File: config.mk
export PLATFORM = asap7
export DESIGN_NAME = apb4_slave_bridge
export DESIGN_NICKNAME = d
export VERILOG_FILES = /design/src/rtl/apb_bridge_pkg.sv /design/src/rtl/apb_wait_timer.sv /design/src/rtl/apb4_slave_bridge.sv
export SDC_FILE = /design/constraint.sdc
export NUM_CORES = 1
export LEC_CHECK = 0
export BUFFER_PORTS_ARGS = -buffer_cell BUFx2_ASAP7_75t_R
export CORE_MARGIN = 1
export CORE_UTILIZATION = 30
export CORNER = TC
export CTS_BUF_LIST = BUFx8_ASAP7_75t_R
export DETAILED_ROUTE_END_ITERATION = 12
export GPL_TIMING_DRIVEN = 0
export PLACE_DENSITY = 0.62
export SYNTH_ARGS = -nofsm -noshare
export SYNTH_HDL_FRONTEND = slang
export SYNTH_SLANG_ARGS = --single-unit
File: constraint.sdc
# times in ps, capacitances in fF
create_clock -name PCLK -period 330 [get_ports PCLK]
set_clock_uncertainty 15 [all_clocks]
set_input_delay 66 -clock PCLK [delete_from_list [all_inputs] [get_ports PCLK]]
set_output_delay 66 -clock PCLK [all_outputs]
set_load 1 [all_outputs]
File: src/rtl/apb_bridge_pkg.sv
// Shared types and helpers for the APB4 slave bridge.
package apb_bridge_pkg;

    typedef enum logic [1:0] {IDLE, ACCESS, RESP, ERR} state_t;

    localparam int unsigned PPROT_PRIV_BIT  = 0;
    localparam int unsigned PPROT_NSEC_BIT  = 1;
    localparam int unsigned PPROT_INSTR_BIT = 2;

    function automatic int unsigned strb_w(input int unsigned data_width);
        return data_width / 8;
    endfunction

    // Subtract-then-compare so base+size never needs to be representable.
    function automatic logic in_window(input logic [63:0] a,
                                       input logic [63:0] base,
                                       input logic [63:0] size);
        return (a >= base) && ((a - base) < size);
    endfunction

endpackage

File: src/rtl/apb_wait_timer.sv
// Counts ACCESS wait cycles; expired flags the last allowed cycle (TIMEOUT_CYCLES=0 never expires).
module apb_wait_timer #(
    parameter int unsigned TIMEOUT_CYCLES = 16
) (
    input  logic PCLK,
    input  logic PRESETn,
    input  logic en,
    input  logic clr,
    output logic expired
);

    localparam int unsigned CNT_W = (TIMEOUT_CYCLES > 1) ? $clog2(TIMEOUT_CYCLES) : 1;
    localparam int unsigned LAST  = (TIMEOUT_CYCLES == 0) ? 0 : TIMEOUT_CYCLES - 1;

    logic [CNT_W-1:0] cnt_q, cnt_d;

    // Saturate at LAST so a disabled timer never wraps.
    always_comb begin
        cnt_d = cnt_q;
        if (clr) begin
            cnt_d = '0;
        end else if (en && (cnt_q != CNT_W'(LAST))) begin
            cnt_d = cnt_q + CNT_W'(1);
        end
    end

    always_ff @(posedge PCLK or negedge PRESETn) begin
        if (!PRESETn) begin
            cnt_q <= '0;
        end else begin
            cnt_q <= cnt_d;
        end
    end

    assign expired = (TIMEOUT_CYCLES != 0) && en && (cnt_q == CNT_W'(LAST));

endmodule

File: src/rtl/apb4_slave_bridge.sv
// APB4 completer to level-handshake memory bridge with window decode and wait timeout.
// Optional macro APB_PPROT_CHECK_EN rejects non-secure or unprivileged accesses.
module apb4_slave_bridge
    import apb_bridge_pkg::*;
#(
    parameter int unsigned ADDR_WIDTH     = 32,
    parameter int unsigned DATA_WIDTH     = 32,
    parameter logic [63:0] ADDR_BASE      = 64'h0,
    parameter logic [63:0] ADDR_SIZE      = 64'h1000,
    parameter int unsigned TIMEOUT_CYCLES = 16,
    localparam int unsigned STRB_W        = strb_w(DATA_WIDTH)
) (
    input  logic                  PCLK,
    input  logic                  PRESETn,
    input  logic                  PSEL,
    input  logic                  PENABLE,
    input  logic                  PWRITE,
    input  logic [ADDR_WIDTH-1:0] PADDR,
    input  logic [DATA_WIDTH-1:0] PWDATA,
    input  logic [STRB_W-1:0]     PSTRB,
    input  logic [2:0]            PPROT,
    output logic [DATA_WIDTH-1:0] PRDATA,
    output logic                  PREADY,
    output logic                  PSLVERR,
    output logic                  re,
    output logic                  we,
    output logic [ADDR_WIDTH-1:0] addr,
    output logic [DATA_WIDTH-1:0] wdata,
    output logic [STRB_W-1:0]     sel,
    input  logic                  slave_rdy,
    input  logic [DATA_WIDTH-1:0] rdata
);

    localparam int unsigned LSB = $clog2(STRB_W);
    localparam logic [ADDR_WIDTH-1:0] ALIGN_MASK = ~ADDR_WIDTH'((64'd1 << LSB) - 64'd1);

    state_t                state_q, state_d;
    logic                  write_q, write_d;
    logic [ADDR_WIDTH-1:0] addr_q, addr_d;
    logic [DATA_WIDTH-1:0] wdata_q, wdata_d;
    logic [STRB_W-1:0]     sel_q, sel_d;
    logic [2:0]            pprot_q, pprot_d;
    logic [DATA_WIDTH-1:0] prdata_q, prdata_d;
    logic                  expired;
    logic                  prot_err_c;
    logic                  unused_pprot;

`ifdef APB_PPROT_CHECK_EN
    assign prot_err_c = PPROT[PPROT_NSEC_BIT] || !PPROT[PPROT_PRIV_BIT];
`else
    assign prot_err_c = 1'b0;
`endif
    assign unused_pprot = ^pprot_q;

    always_comb begin
        state_d  = state_q;
        write_d  = write_q;
        addr_d   = addr_q;
        wdata_d  = wdata_q;
        sel_d    = sel_q;
        pprot_d  = pprot_q;
        prdata_d = prdata_q;
        unique case (state_q)
            IDLE: begin
                // PSEL with PENABLE already high in IDLE is a protocol error and is ignored.
                if (PSEL && !PENABLE) begin
                    write_d = PWRITE;
                    addr_d  = PADDR & ALIGN_MASK;
                    wdata_d = PWDATA;
                    sel_d   = PWRITE ? PSTRB : '1;
                    pprot_d = PPROT;
                    if (!in_window(64'(PADDR), ADDR_BASE, ADDR_SIZE) || prot_err_c) begin
                        state_d  = ERR;
                        prdata_d = '0;
                    end else if (PWRITE && (PSTRB == '0)) begin
                        state_d = RESP;
                    end else begin
                        state_d = ACCESS;
                    end
                end
            end
            ACCESS: begin
                if (!PSEL) begin
                    state_d = IDLE;
                end else if (slave_rdy) begin
                    state_d = RESP;
                    if (!write_q) begin
                        prdata_d = rdata;
                    end
                end else if (expired) begin
                    state_d  = ERR;
                    prdata_d = '0;
                end
            end
            RESP:    state_d = IDLE;
            ERR:     state_d = IDLE;
            default: state_d = IDLE;
        endcase
    end

    always_ff @(posedge PCLK or negedge PRESETn) begin
        if (!PRESETn) begin
            state_q  <= IDLE;
            write_q  <= 1'b0;
            addr_q   <= '0;
            wdata_q  <= '0;
            sel_q    <= '0;
            pprot_q  <= '0;
            prdata_q <= '0;
        end else begin
            state_q  <= state_d;
            write_q  <= write_d;
            addr_q   <= addr_d;
            wdata_q  <= wdata_d;
            sel_q    <= sel_d;
            pprot_q  <= pprot_d;
            prdata_q <= prdata_d;
        end
    end

    apb_wait_timer #(
        .TIMEOUT_CYCLES(TIMEOUT_CYCLES)
    ) u_timer (
        .PCLK   (PCLK),
        .PRESETn(PRESETn),
        .en     (state_q == ACCESS),
        .clr    (state_d != ACCESS),
        .expired(expired)
    );

    // Slave-side request is only visible while in ACCESS.
    assign re      = (state_q == ACCESS) && !write_q;
    assign we      = (state_q == ACCESS) && write_q;
    assign addr    = (state_q == ACCESS) ? addr_q  : '0;
    assign wdata   = (state_q == ACCESS) ? wdata_q : '0;
    assign sel     = (state_q == ACCESS) ? sel_q   : '0;
    assign PREADY  = (state_q == RESP) || (state_q == ERR);
    assign PSLVERR = (state_q == ERR);
    assign PRDATA  = prdata_q;

endmodule

==> results.cfg, run 1 <==
[global_routing]
grt_pass1_vias = 5531
grt_overflow = 0
grt_use_total_pct = 7.60
grt_start_max_net_pins = 39
grt_pass1_wl_mm = 2.91

[drt]
wl_mm = 1.96
final_antenna_net_count = 0
post_drt_wl_per_cell_um = 2.05
viasPerCell = 6.06
wl_m2_um = 728
drc = 0
first_pass_iters = 4
drt_iter0_markers = 93
vias = 5796
wl_m3_um = 905
wl_m4_um = 158

[synthesis]
synth_seq_cells = 105
synth_ff_type = DFFASRHQNx1
ys_types = 27
postSynthCellCount = 495
syn_avg_cell_area_um2 = 0.147
synth.most_common_cell = NOR2x1
synth_area_leaders = DFFASRHQNx1 (55%), NOR2x1 (15%), AO21x1 (8.0%)
synthArstFlopShare_pct = 100
synth-simple-area-share_pct = 24.3
yosysSeqAreaShare_pct = 54.6
synth_comb_area_leader = simple AND/OR/NAND/NOR gates
synth_warnings = 1
synth_compound_area_share_pct = 14.6
syn-cell-area_um2 = 72.9
synth_xor_area_share_pct = 0
synth_area_leader_cell = DFFASRHQNx1
synth_fa_ha_area_share_pct = 0
synth_commonest_cells = NOR2x1 (127), DFFASRHQNx1 (105), AO21x1 (67)
synth_top_area_share_pct = 54.6

[clock_network]
cts.clk_slew.worst_paths_ps = 20
clock_path_buffers = 2
numCtsBuffers = 9
hold_buffers = 0
cts_tree = built
clk_latency_ps = 56
htreeDepth = 3
root_buffer = BUFx8
clkSinkCount = 105

[setup_path]
worst-path-max-fanout = 5
crit_type = flop to output port
crit_chain = BUFx6f, NAND2x2, BUFx6f, BUFx12f, NOR2x1, BUFx3
crit_arrival_ps = 255
worst_setup_path_start_kind = flop
cp_top_family = buffers and inverters
path_buf_inv = 4
slowest_stage = DFFASRHQNx1
required_ps = 249
crit_top_cell = BUFx6f
max_stage_delay_ps = 66
end_kind = output port

[placed_design]
gp_congestion = 0.568
dp_slack_ps = -56.7
port_buffers = 205
placed_area_um2 = 96.5
placedCellCount = 921
dp.final_hpwl_mm = 1.47

[pwr]
power_frac_clock_pct = 26.1
swShare_pct = 33.9
p_per_area_nw_per_um2 = 9320
combPwrFrac_pct = 29.8
power.total_mw = 0.987
power_leakage_nw = 85.8
vdd_drop_max_mv = 2.62
internal_power_mw = 0.653
p_seq_share_pct = 44.1
power.net_switching_mw = 0.334

[sta]
hold_slack_ps = 2.14
setup_viol = 60
slew_headroom_pct = 59.2
clock.fmax_mhz = 2970
final.min_clock_period_ps = 336
hold_viol = 0
slew_violations = 0
period_share_pct = 102
worst_slack_ps = -6.45
worst_slew_pin_slew_ps = 131
rsz0062_at_grt = true
setup_tns_ps = -220

[cells_and_area]
layout.filler_cells = 1267
seq_area_um2 = 39.8
drive_gt1_share_pct = 42.5
multiInputGateArea_um2 = 30.4
syn_to_final_growth_pct = 45.3
post-route-util_pct = 44.3
postLayoutCellArea_um2 = 106
final_nets = 946
fin_cells = 956
diodes = 0

[min_path]
hold_class = input pin to async pin

[floorplanning]
die_h_um = 17.6
num_io_pins = 213
core_um2 = 239
row_count = 57
start_util_pct = 30.5
die_w_um = 17.6
die_area_um2 = 309

[job]
drv_cap = 0

[outcome]
status = finished with violations
violations = setup timing
[power groups by stage]
| stage | clock [mW] | sequential (mW) | combinational (mW) |
|---|---|---|---|
| 6_report | 0.258 | 0.435 | 0.294 |
| 5_1_grt | 0.274 | 0.439 | 0.310 |
| 2_1_floorplan | 0 | 0.428 | 0.173 |
| 4_1_cts | 0.264 | 0.429 | 0.284 |
| 3_3_place_gp | 0 | 0.433 | 0.249 |
| 3_5_place_dp | 0 | 0.433 | 0.254 |
[area by class of cell]
type	count	area share [%]
sequential	105	37.6
multi-input combinational	309	28.7
timing repair buffer	227	18.3
tie	107	4.42
buffer	33	3.80
tap	114	3.14
inverter	45	1.89
clock buffer	11	1.82
clock inverter	5	0.440
[per-layer routing]
layer  track usage, %  share of wire, %
M7                  0                 0
M3               14.3                46
M4               2.78               8.1
M6                  0                 0
M2               16.4                37
M5               4.21               8.7
[cells by family (layout without fill, tap and decap cells)]
| logic type | count (synthesis) | after routing |
|---|---|---|
| other | 2 | 107 |
| buffers and inverters | 79 | 321 |
| flip-flops | 105 | 105 |
| AND/OR/NAND/NOR | 198 | 198 |
| AO/OA/AOI/OAI | 111 | 111 |
[flip-flops by register name (all words and copies together) (netlist names)]
name / count
PRDATA: 32
wdata_q: 32
addr_q: 30
sel_q: 4
u_timer.cnt_q: 4
state_q: 2
write_q: 1
[placed cells by master, fill, tap and decap left out, drive strengths merged, types with 7 or more instances in the layout]
cell	netlist	layout
BUF	34	271
NOR2	127	127
DFFASRHQN	105	105
TIEHI	1	105
AO21	97	97
INV	45	50
AND3	41	41
OR3	10	10
OR4	8	8
OA21	7	7
[worst reg2reg max path: stages (launching register included)]
cell and delay (ps):
DFFASRHQNx1 69, OR4x1 50, OR4x1 45, AOI221x1 38
BUFx3 38, AND3x1 29, AO21x2 18
[path summary, 6_finish.rpt]
path | startpoint | to | slack [ps] | cells after the start
worst max-delay path | state_q[1] | addr[29] | -6 | 6
worst min-delay path | PRESETn | PRDATA[16] | 2 | 1
worst max register to register | u_timer.cnt_q[2] | PRDATA[16] | 12 | 6
worst min register to register | PRDATA[0] | PRDATA[0] | 55 | 2
max in group asynchronous | PRESETn | addr_q[9] | 204 | 2
min in group PCLK | PWDATA[21] | wdata_q[21] | 12 | 2
[repair_timing]
item	4_1_cts	5_1_grt
cloned	4	3
pin swaps	1	1
setup buffers	6	7
resized for setup	107	41
endpoints found under the setup margin	68	93
Power figures use the tool's default switching activity.
==> inputs of run 2 (changes only) <==
CORE_UTILIZATION = 47   (was 30)
PLACE_DENSITY = 0.86   (was 0.62)
==> run 2 against run 1 <==
  * The run still ends with setup timing unresolved
  * Cell count fell by 2.2%
  * Clock-buffer cell count did not move
  * Combinational power rose by 2%
  * Largest power group unchanged
==> results.cfg, run 2 (synthesis gave the netlist of run 1 again) <==
[outcome]
status = finished with violations
violations = setup timing

[floorplanning]
die_area_um2 = 209
die_w_um = 14.5
die_h_um = 14.5
start_util_pct = 48.3
row_count = 45
num_io_pins = 213
core_um2 = 151

[sta]
rsz0062_at_grt = true
hold_viol = 0
worst_slack_ps = -6.19
final.min_clock_period_ps = 336
period_share_pct = 102
setup_tns_ps = -202
clock.fmax_mhz = 2970
slew_headroom_pct = 73.4
worst_slew_pin_slew_ps = 85.0
slew_violations = 0
setup_viol = 60

[drt]
final_antenna_net_count = 0
post_drt_wl_per_cell_um = 1.99
wl_mm = 1.86
first_pass_iters = 4
vias = 5982
viasPerCell = 6.40
drc = 0
drt_iter0_markers = 172

[clock_network]
cts_tree = built
clkSinkCount = 105
root_buffer = BUFx8
htreeDepth = 3
cts.clk_slew.worst_paths_ps = 20
numCtsBuffers = 9
clk_latency_ps = 56
clock_path_buffers = 2

[placed_design]
dp.final_hpwl_mm = 1.35
port_buffers = 205
placed_area_um2 = 96.0
gp_congestion = 0.582

[cells_and_area]
syn_to_final_growth_pct = 45.7
final_nets = 949
layout_common_cells = BUFx2 (172), DFFASRHQNx1 (105), TIEHIx1 (105), NOR2x1 (80), BUFx3 (69)
layout_commonest_cell = BUFx2
layout.filler_cells = 730
postLayoutCellArea_um2 = 106
diodes = 0
seq_area_um2 = 39.8
drive_gt1_share_pct = 44.3
multiInputGateArea_um2 = 31.1

[job]
drv_cap = 0

[setup_path]
worstReg2RegStart = u_timer.cnt_q[3]
r2r_cells = 7
cp-endpoint = addr[27]
startpoint = state_q[1]
crit_type = flop to output port
r2r_end = PRDATA[13]
required_ps = 249
worst-path-max-fanout = 6
end_kind = output port
reg2reg_slack_ps = 14
worst_setup_path_start_kind = flop
crit_arrival_ps = 255

[global_routing]
grt_pass1_vias = 5641
grt_pass1_wl_mm = 2.85
grt_overflow = 0
grt_start_max_net_pins = 43
grt_use_total_pct = 10.7

[min_path]
hold_class = input pin to async pin

[pwr]
vdd_drop_max_mv = 3.16
power_leakage_nw = 86.3
p_per_area_nw_per_um2 = 9370
run 2: power by group:
part / total [mW] / switching, mW / internal (mW)
registers: 0.441 / 0.0677 / 0.373
logic: 0.300 / 0.139 / 0.160
clock network: 0.254 / 0.133 / 0.122
run 2: repair_timing:
action / in CTS / in global routing
setup buffers: 6 / 7
pin swaps: 1 / 2
endpoints found under the hold margin: 11 / 0
gates resized for setup: 137 / 16
setup endpoints to repair: 68 / 92
hold buffers: 1 / 0
cloned: 7 / 2
run 2: metal layers:
metal	wire length, um	share of wire [%]	global-route usage, %	vias up
M3	883	48	21.3	459
M6	0	0	0	0
M2	621	33	22.3	3178
M4	208	11	4.00	157
M7	0	0	0	-
M1	-	-	-	2188
M5	143	7.7	5.36	0
run 2: metrics by stage:
| stage | worst slack, ps | std cells | hold WS, ps | power [mW] | utilization (%) |
|---|---|---|---|---|---|
| detailed placement | -50.9 | 897 | 56.0 | 0.685 | 63.6 |
| CTS | -10.2 | 927 | 12.0 | 0.985 | 69.3 |
| floorplan | 2.78 | 600 | 29.8 | 0.601 | - |
| global route | -14.1 | 935 | 9.56 | 1.03 | 70.4 |
| finish | -6.19 | 935 | 12.9 | 0.995 | 70.4 |
| global placement | -50.2 | 895 | 54.7 | 0.679 | 63.0 |
run 2: how the worst min path moves through the flow:
| stage | slack, ps | start | to |
|---|---|---|---|
| after floorplan | 30 | PRESETn | PRDATA[0] |
| after global placement | 55 | PRDATA[0] | PRDATA[0] |
| after detailed placement | 56 | PRDATA[0] | PRDATA[0] |
| after CTS | 12 | PWDATA[30] | wdata_q[30] |
| after global routing | 10 | PWDATA[5] | wdata_q[5] |
| final | 13 | PRESETn | PRDATA[18] |
run 2: worst max-delay path, stage by stage, from the launching register on:
cell and delay (ps):
DFFASRHQNx1 67, BUFx6f 25, NAND2x2 17, BUFx6f 30
BUFx12f 23, NOR2x2 11, BUFx3 20
run 2: area by class of cell:
type,instances,share of cell area [%]
Buffer,33,3.79
Clock buffer,11,1.81
Clock inverter,5,0.439
Inverter,45,1.88
Multi-Input combinational cell,309,29.3
Sequential cell,105,37.5
Tap cell,90,2.47
Tie cell,107,4.41
Timing Repair Buffer,230,18.4
